===== config.mk =====
export PLATFORM = asap7
export DESIGN_NAME = sccb_init_sequencer
export DESIGN_NICKNAME = d
export VERILOG_FILES = /design/src/rtl/sccb_seq_pkg.sv /design/src/rtl/sccb_seq_timer.sv /design/src/rtl/sccb_init_sequencer.sv
export SDC_FILE = /design/constraint.sdc
export NUM_CORES = 1
export LEC_CHECK = 0
export BUFFER_PORTS_ARGS = -buffer_cell BUFx2_ASAP7_75t_R
export CAP_MARGIN = 20
export CELL_PAD_IN_SITES_DETAIL_PLACEMENT = 2
export CELL_PAD_IN_SITES_GLOBAL_PLACEMENT = 2
export CORE_MARGIN = 3
export CORE_UTILIZATION = 35
export CORNER = TC
export DETAILED_ROUTE_END_ITERATION = 16
export PLACE_DENSITY_LB_ADDON = 0.12
export RECOVER_POWER = 25
export SLEW_MARGIN = 20
export SYNTH_ARGS = -nofsm -noshare
export SYNTH_HDL_FRONTEND = slang
export SYNTH_HIERARCHICAL = 1
export SYNTH_MINIMUM_KEEP_SIZE = 0
export SYNTH_SLANG_ARGS = --single-unit

===== constraint.sdc =====
# times in ps, capacitances in fF
create_clock -name clk_sys -period 680 [get_ports clk_sys]
set_input_delay 204 -clock clk_sys [delete_from_list [all_inputs] [get_ports clk_sys]]
set_output_delay 204 -clock clk_sys [all_outputs]
set_load 1 [all_outputs]

===== src/rtl/sccb_seq_pkg.sv =====
// Shared constants for the SCCB init-table sequencer: state codes, table markers,
// camera steering codes and a timer sizing helper.
package sccb_seq_pkg;

    typedef logic [3:0] seq_state_t;

    localparam seq_state_t S_IDLE       = 4'd0;
    localparam seq_state_t S_STARTUP    = 4'd1;
    localparam seq_state_t S_FETCH      = 4'd2;
    localparam seq_state_t S_DECODE     = 4'd3;
    localparam seq_state_t S_ISSUE      = 4'd4;
    localparam seq_state_t S_WAIT_ACK   = 4'd5;
    localparam seq_state_t S_WAIT_READY = 4'd6;
    localparam seq_state_t S_DELAY      = 4'd7;
    localparam seq_state_t S_DONE       = 4'd8;
    localparam seq_state_t S_ERROR      = 4'd9;

    localparam logic [15:0] SEQ_DELAY_MARK = 16'hFFFF;
    localparam logic [15:0] SEQ_END_MARK   = 16'hFFFE;

    localparam logic [1:0] CAM_BOTH = 2'b00;
    localparam logic [1:0] CAM_0    = 2'b01;
    localparam logic [1:0] CAM_1    = 2'b10;
    localparam logic [1:0] CAM_NONE = 2'b11;

    // Largest value the shared timer ever has to hold.
    function automatic int unsigned timer_span(input int unsigned a,
                                               input int unsigned b,
                                               input int unsigned c);
        int unsigned m;
        m = a;
        if (b > m) m = b;
        if (c > m) m = c;
        return m;
    endfunction

endpackage


===== src/rtl/sccb_seq_timer.sv =====
// Loadable down-counter shared by startup wait, delay markers and ack timeout.
// last is high while the count is 0 or 1, i.e. on the final cycle of a loaded interval.
module sccb_seq_timer #(
    parameter int W = 8
) (
    input  logic         clk,
    input  logic         reset,
    input  logic         load,
    input  logic [W-1:0] load_val,
    output logic         last
);

    logic [W-1:0] cnt;

    always_ff @(posedge clk) begin
        if (reset) begin
            cnt <= '0;
        end else if (load) begin
            cnt <= load_val;
        end else if (cnt != '0) begin
            cnt <= cnt - W'(1);
        end
    end

    assign last = (cnt <= W'(1));

endmodule


===== src/rtl/sccb_init_sequencer.sv =====
// Walks a {reg addr, data} ROM table and issues one SCCB engine write per entry,
// honouring delay/end markers, with power-up wait and ack timeout.
module sccb_init_sequencer
    import sccb_seq_pkg::*;
#(
    parameter int unsigned ROM_AW       = 8,
    parameter int unsigned STARTUP_WAIT = 200_000,
    parameter int unsigned TICK_CYCLES  = 100_000,
    parameter int unsigned ACK_TIMEOUT  = 4096
) (
    input  logic              clk_sys,
    input  logic              reset,
    input  logic              go,
    input  logic [1:0]        cam_sel,
    output logic [ROM_AW-1:0] rom_addr,
    input  logic [23:0]       rom_data,
    output logic              start_ov5640,
    output logic [15:0]       address_ov5640,
    output logic [7:0]        data_ov5640,
    input  logic              ready_ov5640,
    output logic [1:0]        select_initial_cam,
    output logic              busy,
    output logic              done,
    output logic              error,
    output logic [ROM_AW:0]   wr_count
);

    localparam int unsigned TMR_MAX = timer_span(STARTUP_WAIT, 255 * TICK_CYCLES, ACK_TIMEOUT);
    localparam int unsigned TW      = $clog2(TMR_MAX + 1);
    localparam int unsigned CW      = ROM_AW + 1;

    seq_state_t     state;
    logic [15:0]    entry_addr;
    logic [7:0]     entry_data;
    logic           is_delay;
    logic           is_end;
    logic           go_ok;
    logic           adv;
    logic           at_last;
    logic           tmr_load;
    logic [TW-1:0]  tmr_val;
    logic           tmr_last;

    assign entry_addr = rom_data[23:8];
    assign entry_data = rom_data[7:0];
    assign is_delay   = (entry_addr == SEQ_DELAY_MARK);
    assign is_end     = (entry_addr == SEQ_END_MARK);
    assign at_last    = &rom_addr;
    assign go_ok      = go && ((state == S_IDLE) || (state == S_DONE) || (state == S_ERROR));

    assign start_ov5640 = (state == S_ISSUE);

    // Points where the current entry is finished and the walk moves on.
    assign adv = ((state == S_DECODE) && is_delay && (entry_data == 8'd0)) ||
                 ((state == S_WAIT_READY) && ready_ov5640) ||
                 ((state == S_DELAY) && tmr_last);

    always_comb begin
        tmr_load = 1'b0;
        tmr_val  = '0;
        if (go_ok) begin
            tmr_load = 1'b1;
            tmr_val  = TW'(STARTUP_WAIT);
        end else if ((state == S_DECODE) && is_delay && (entry_data != 8'd0)) begin
            tmr_load = 1'b1;
            tmr_val  = TW'(entry_data) * TW'(TICK_CYCLES);
        end else if (state == S_ISSUE) begin
            tmr_load = 1'b1;
            tmr_val  = TW'(ACK_TIMEOUT);
        end
    end

    sccb_seq_timer #(
        .W(TW)
    ) u_timer (
        .clk      (clk_sys),
        .reset    (reset),
        .load     (tmr_load),
        .load_val (tmr_val),
        .last     (tmr_last)
    );

    always_ff @(posedge clk_sys) begin
        if (reset) begin
            state              <= S_IDLE;
            rom_addr           <= '0;
            address_ov5640     <= '0;
            data_ov5640        <= '0;
            select_initial_cam <= CAM_NONE;
            busy               <= 1'b0;
            done               <= 1'b0;
            error              <= 1'b0;
            wr_count           <= '0;
        end else begin
            case (state)
                S_IDLE, S_DONE, S_ERROR: begin
                    if (go) begin
                        state              <= S_STARTUP;
                        done               <= 1'b0;
                        error              <= 1'b0;
                        wr_count           <= '0;
                        rom_addr           <= '0;
                        select_initial_cam <= cam_sel;
                        busy               <= 1'b1;
                    end
                end
                S_STARTUP: begin
                    if (tmr_last) state <= S_FETCH;
                end
                S_FETCH: begin
                    state <= S_DECODE;
                end
                S_DECODE: begin
                    if (is_delay) begin
                        if (entry_data != 8'd0) state <= S_DELAY;
                    end else if (is_end) begin
                        state <= S_DONE;
                        busy  <= 1'b0;
                        done  <= 1'b1;
                    end else if (ready_ov5640) begin
                        address_ov5640 <= entry_addr;
                        data_ov5640    <= entry_data;
                        state          <= S_ISSUE;
                    end
                end
                S_ISSUE: begin
                    wr_count <= wr_count + CW'(1);
                    state    <= S_WAIT_ACK;
                end
                S_WAIT_ACK: begin
                    if (!ready_ov5640) begin
                        state <= S_WAIT_READY;
                    end else if (tmr_last) begin
                        state              <= S_ERROR;
                        error              <= 1'b1;
                        busy               <= 1'b0;
                        select_initial_cam <= CAM_NONE;
                    end
                end
                S_WAIT_READY, S_DELAY: begin
                end
                default: begin
                    state <= S_IDLE;
                    busy  <= 1'b0;
                end
            endcase

            // Stepping past the last table slot ends the run rather than wrapping.
            if (adv) begin
                if (at_last) begin
                    state <= S_DONE;
                    busy  <= 1'b0;
                    done  <= 1'b1;
                end else begin
                    rom_addr <= rom_addr + ROM_AW'(1);
                    state    <= S_FETCH;
                end
            end
        end
    end

endmodule

Word level (Yosys, flattened, before mapping). Index checks and enable logic that the tools add are counted.

Add/sub/neg operators: 3. Multiply operators: 1. Order comparisons: 1. Equality and inequality tests: 20. Multiplexer cells: 47. Bitwise gates (word level): 2. Reductions and logical operators: 25.

Operators with widths (count): two-way mux 25 bit (4); two-way mux 4 bit (10); == test 16 bit (second input constant) (2); two-way mux 8 bit (4); one-hot mux 4 bit (7 select lines) (1); less-or-equal comparator 25 x 1 -> 1 bit (second input constant) (1); nonzero test 25 bit (1); subtractor 25 x 1 -> 25 bit (second input constant) (1); multiplier 8 x 12 -> 20 bit (second input constant) (1); two-way mux 1 bit (18); one-hot mux 9 bit (2 select lines) (1); == test 4 x 3 -> 1 bit (second input constant) (4); two-way mux 13 bit (1); adder 9 x 1 -> 9 bit (second input constant) (1); two-way mux 9 bit (1); adder 8 x 1 -> 8 bit (second input constant) (1); == test 4 x 2 -> 1 bit (second input constant) (2); == test 4 bit (second input constant) (2); zero test 8 bit (1); inequality test 2 bit (second input constant) (4); AND reduction 4 bit (2); AND reduction 8 bit (1); nonzero test 8 bit (1); logical AND 1 bit (6); 18 further kinds (28).

Bits in registers: 75. Input bits: 30. Output and inout bits: 47. Word-level logic and storage cells: 109.

Longest topological paths before layout.
Word-level depth: 7. Mapped depth: 18. Gate-level depth less buffers: 16.

By module. Netlist, hierarchy kept.

By module, submodules not included: sccb_init_sequencer (times used 1, cells an instance 607, area each 68.890 µm², seq. area each 14.580 µm²); sccb_seq_timer (times used 1, cells an instance 192, area each 24.188 µm², seq. area each 7.290 µm²).

Least setup slack after synthesis. Ideal clock, no wire load.

Path type: input -> register. Start: input port rom_data[4]. End: register u_timer.cnt[18]. Setup time: 20.2 ps. Data arrival time: 728.3 ps. Data required time: 659.8 ps. Path slack: -68.5 ps. Stages on the path: 15. Buffers on the path: 1. Cells stage by stage: BUFx2 -> INVx1 -> FAx1 -> INVx1 -> FAx1 -> FAx1 -> FAx1 -> NOR2x1 -> OA211x2 -> OA21x2 -> OA21x2 -> XOR2x2 -> AND2x2 -> OR2x2 -> OA211x2.

Longest elaborated chain between the ends: 5. Elaborated cells between the ends (all ways): 9. Those cells by class: mul (1); mux (5); reduce/logical (3).

Ends and longest elaborated chain: start: declaration (line sccb_init_sequencer.sv:16) `input logic [23:0] rom_data,`; branches (longest 2 deep; another with multiplier 8 x 12 -> 20 bit); two-way mux 25 bit (*) (line sccb_init_sequencer.sv:64) `end else if ((state == S_DECODE) && is_delay && (entry_data != 8'd0)) begin`; two-way mux 25 bit (*) (line sccb_init_sequencer.sv:61) `if (go_ok) begin`; net tmr_val[18] (line sccb_init_sequencer.sv:41) `logic [TW-1:0] tmr_val;`; two-way mux 25 bit (*) (line sccb_seq_timer.sv:18) `end else if (load) begin`; end signal: assignment (line sccb_seq_timer.sv:19) `cnt <= load_val;`; end signal: assignment (line sccb_seq_timer.sv:21) `cnt <= cnt - W'(1);`; end: declaration (line sccb_seq_timer.sv:13) `logic [W-1:0] cnt;`.

Mark *: on every way through the listed nets, which the timed path passes. A chain may end at the register's enable or synchronous reset.

Final worst setup path.
Start: input port rom_data[6]. End: register u_timer.cnt[18].

The elaborated chain is that of the path after synthesis.

==> impl_metrics.ini <==
[status]
run_status = finished, final reports clean

[synth]
yosysUniqueCellTypes = 45
syn_area_um2 = 93.1
ys_seq_elements = 75
synth_top_area_frac = 0.235
seq_area_frac_synth = 0.235
yosysWarnings = 33
synthFlopType = DFFHQNx1
yosys-top-cells-count = INVx1 (100), DFFHQNx1 (75), AO21x1 (70), NAND2x1 (63), OA211x2 (52)
ys_top_cells_by_area = DFFHQNx1 (23%), AO21x1 (6.6%), XNOR2x2 (6.5%)
postSynthCellCount = 799
yosysTopAreaCell = DFFHQNx1
yosysMostFrequentCell = INVx1
async_reset_ff_frac = 0
syn_avg_cell_area_um2 = 0.116

[floorplan]
die_w_um = 22.3
rows = 59
io_pins = 77
die_y_um = 22.3
core_um2 = 259
die-area_um2 = 498
initial_utilization = 0.359

[placed_design]
place_congestion = 0.551
dp_cells = 1029
portBuffers = 76
dpl_cell_area_um2 = 106
dpl_worst_slack_ps = -64.7
dp_hpwl_um = 2100

[setup_path]
crit_required_ps = 733
start_kind = input port
cp-end-kind = flop
cp.arrival_ps = 711
path_class = in -> reg
cp_max_fo = 3

[routing]
wl_per_cell_um = 2.48
dr_total_vias = 7443
ant_nets = 0
firstDrtPassIters = 4
via_per_inst = 7.12
drcViolationCount = 0
drt_wl_total_um = 2600
drt_iter0_drc = 180

[global_routing]
grt_start_max_net_pins = 48
grt_pass1_wl_um = 4000
overflow = 0
grt.busiest_layer = M3
grt_use_m3 = 0.133
grtUsageTotal = 0.0612
grtUsagem2 = 0.129
grt_pass1_vias = 7431
grtUsagem4 = 0.0155

[clock_tree]
cts_root_buf = BUFx4
htree_levels = 3
cts_buffers = 9
clk_pin_slew_ps = 26
cts_hold_buf = 0
clockBufferDepth = 2
cts_tree = done
cts.sinks = 75
clk_latency_ps = 68

[timing]
tightestPinTransition_ps = 200
rsz0062_at_grt = false
fmax_mhz = 1520
worst_slack_ps = 22.0
slew_violations = 0
hold_viol = 0
period_share = 0.968
period_needed_ps = 658
skew_ps = 6.35
worst_slew_margin_rel = 0.374
finalSetupViolCount = 0

[final_layout]
drive_above_1_share = 0.423
final_nets = 963
fin_util = 0.416
diodes = 0
fin_cells = 1046
syn2layout_area_growth_pct = 15.9
design_area_um2 = 108

[power_and_ir_drop]
leakage_nw = 96.4
p_per_area_nw_per_um2 = 6890
peakVddDrop_v = 0.00207

[hold_path]
hold_class = reg -> reg

[run]
maxCapViolCount = 0
## per-layer routing
metal | share of wire | routed length, µm
M2 | 0.41 | 1060
M3 | 0.51 | 1330
M4 | 0.047 | 121
M5 | 0.031 | 81
M6 | 0 | 0
M7 | 0 | 0
## what timing repair did
item | in CTS | in global routing
resized for setup | 0 | 0
setup buffers | 0 | 1
setup endpoints to repair | 0 | 1
## power breakdown
group / total (mW) / internal [mW] / switching (mW)
Clock: 0.0945 / 0.0363 / 0.0582
Combinational: 0.444 / 0.228 / 0.216
Sequential: 0.204 / 0.175 / 0.0294
Total: 0.743 / 0.439 / 0.304
## flip-flops by register name, indices dropped and copies added (netlist names)
| register | cells |
|---|---|
| busy | 1 |
| error | 1 |
| select_initial_cam | 2 |
| data_ov5640 | 8 |
| done | 1 |
| u_timer/cnt | 25 |
| wr_count | 9 |
| address_ov5640 | 16 |
| rom_addr | 8 |
| state | 4 |
## cell usage in the layout (no fill, tap or decap), drive strengths merged, types with 4 or more instances in the layout
cell type | Yosys | final
AND2 | 42 | 42
AND3 | 33 | 33
AND4 | 22 | 22
AND5 | 9 | 9
AO21 | 70 | 70
AO221 | 4 | 4
AO32 | 9 | 9
AOI21 | 28 | 28
BUF | 49 | 168
DFFHQN | 75 | 75
FA | 10 | 10
INV | 102 | 106
MAJ | 10 | 10
NAND2 | 64 | 64
NOR2 | 34 | 34
OA21 | 31 | 31
OA211 | 52 | 52
OAI21 | 18 | 18
OR2 | 18 | 18
OR3 | 34 | 34
OR4 | 13 | 13
TIELO | 1 | 5
XNOR2 | 39 | 39
XOR2 | 13 | 13
## worst max-delay path: stages
cell and delay, ps:
BUFx2 24, INVx8 9, FAx1 56, INVx1 20, FAx1 48, BUFx3 26, FAx1 52, BUFx3 30
FAx1 40, NOR2x1 23, OA211x2 37, OA21x2 25, OA21x2 24, XOR2x2 31, AND2x2 19, OR2x2 17
OA211x2 26
## final timing paths
check                              startpoint                           end  slack [ps]  depth (start not counted)
setup / recovery                  rom_data[6]  u_timer/cnt[18]$_SDFFE_PP0P_          22                         17
hold reg to reg   u_timer/cnt[6]$_SDFFE_PP0P_   u_timer/cnt[6]$_SDFFE_PP0P_          66                          1
setup reg to reg        state[2]$_SDFFE_PP0P_   u_timer/cnt[4]$_SDFFE_PP0P_         162                         12
hold / removal    u_timer/cnt[6]$_SDFFE_PP0P_   u_timer/cnt[6]$_SDFFE_PP0P_          66                          1
## final cells by class
cell class              instances  area (µm²)
fillers                      1742         151
multi-input cells             572        62.5
flip-flops and latches         75        21.9
repair buffers                158        12.8
inverters                     102        4.72
well taps                     118        3.44
clock buffers                  10        1.12
clock inverters                 6        1.09
tie cells                       5       0.219
## kinds of logic (layout without fill, tap and decap cells)
family | after synthesis | after routing | share of synthesized area
XOR/XNOR | 52 | 52 | 0.0898
other | 1 | 5 | 0.000470
flip-flops | 75 | 75 | 0.235
buffers and inverters | 151 | 276 | 0.0919
AO/OA/AOI/OAI | 224 | 224 | 0.265
adder cells (fa/ha/maj) | 20 | 20 | 0.0360
AND/OR/NAND/NOR | 276 | 276 | 0.282
## through the flow
| step | power (mW) | hold WS (ps) | TNS [ps] |
|---|---|---|---|
| finish | 0.743 | 65.6 | 0 |
| global route | 0.774 | 70.1 | 0 |
| CTS | 0.748 | 65.2 | 0 |
| detailed placement | 0.657 | 65.5 | -277 |
| global placement | 0.648 | 61.3 | -212 |
| floorplan | 0.585 | 59.3 | -54.8 |
(Power assumes the default switching activity.)
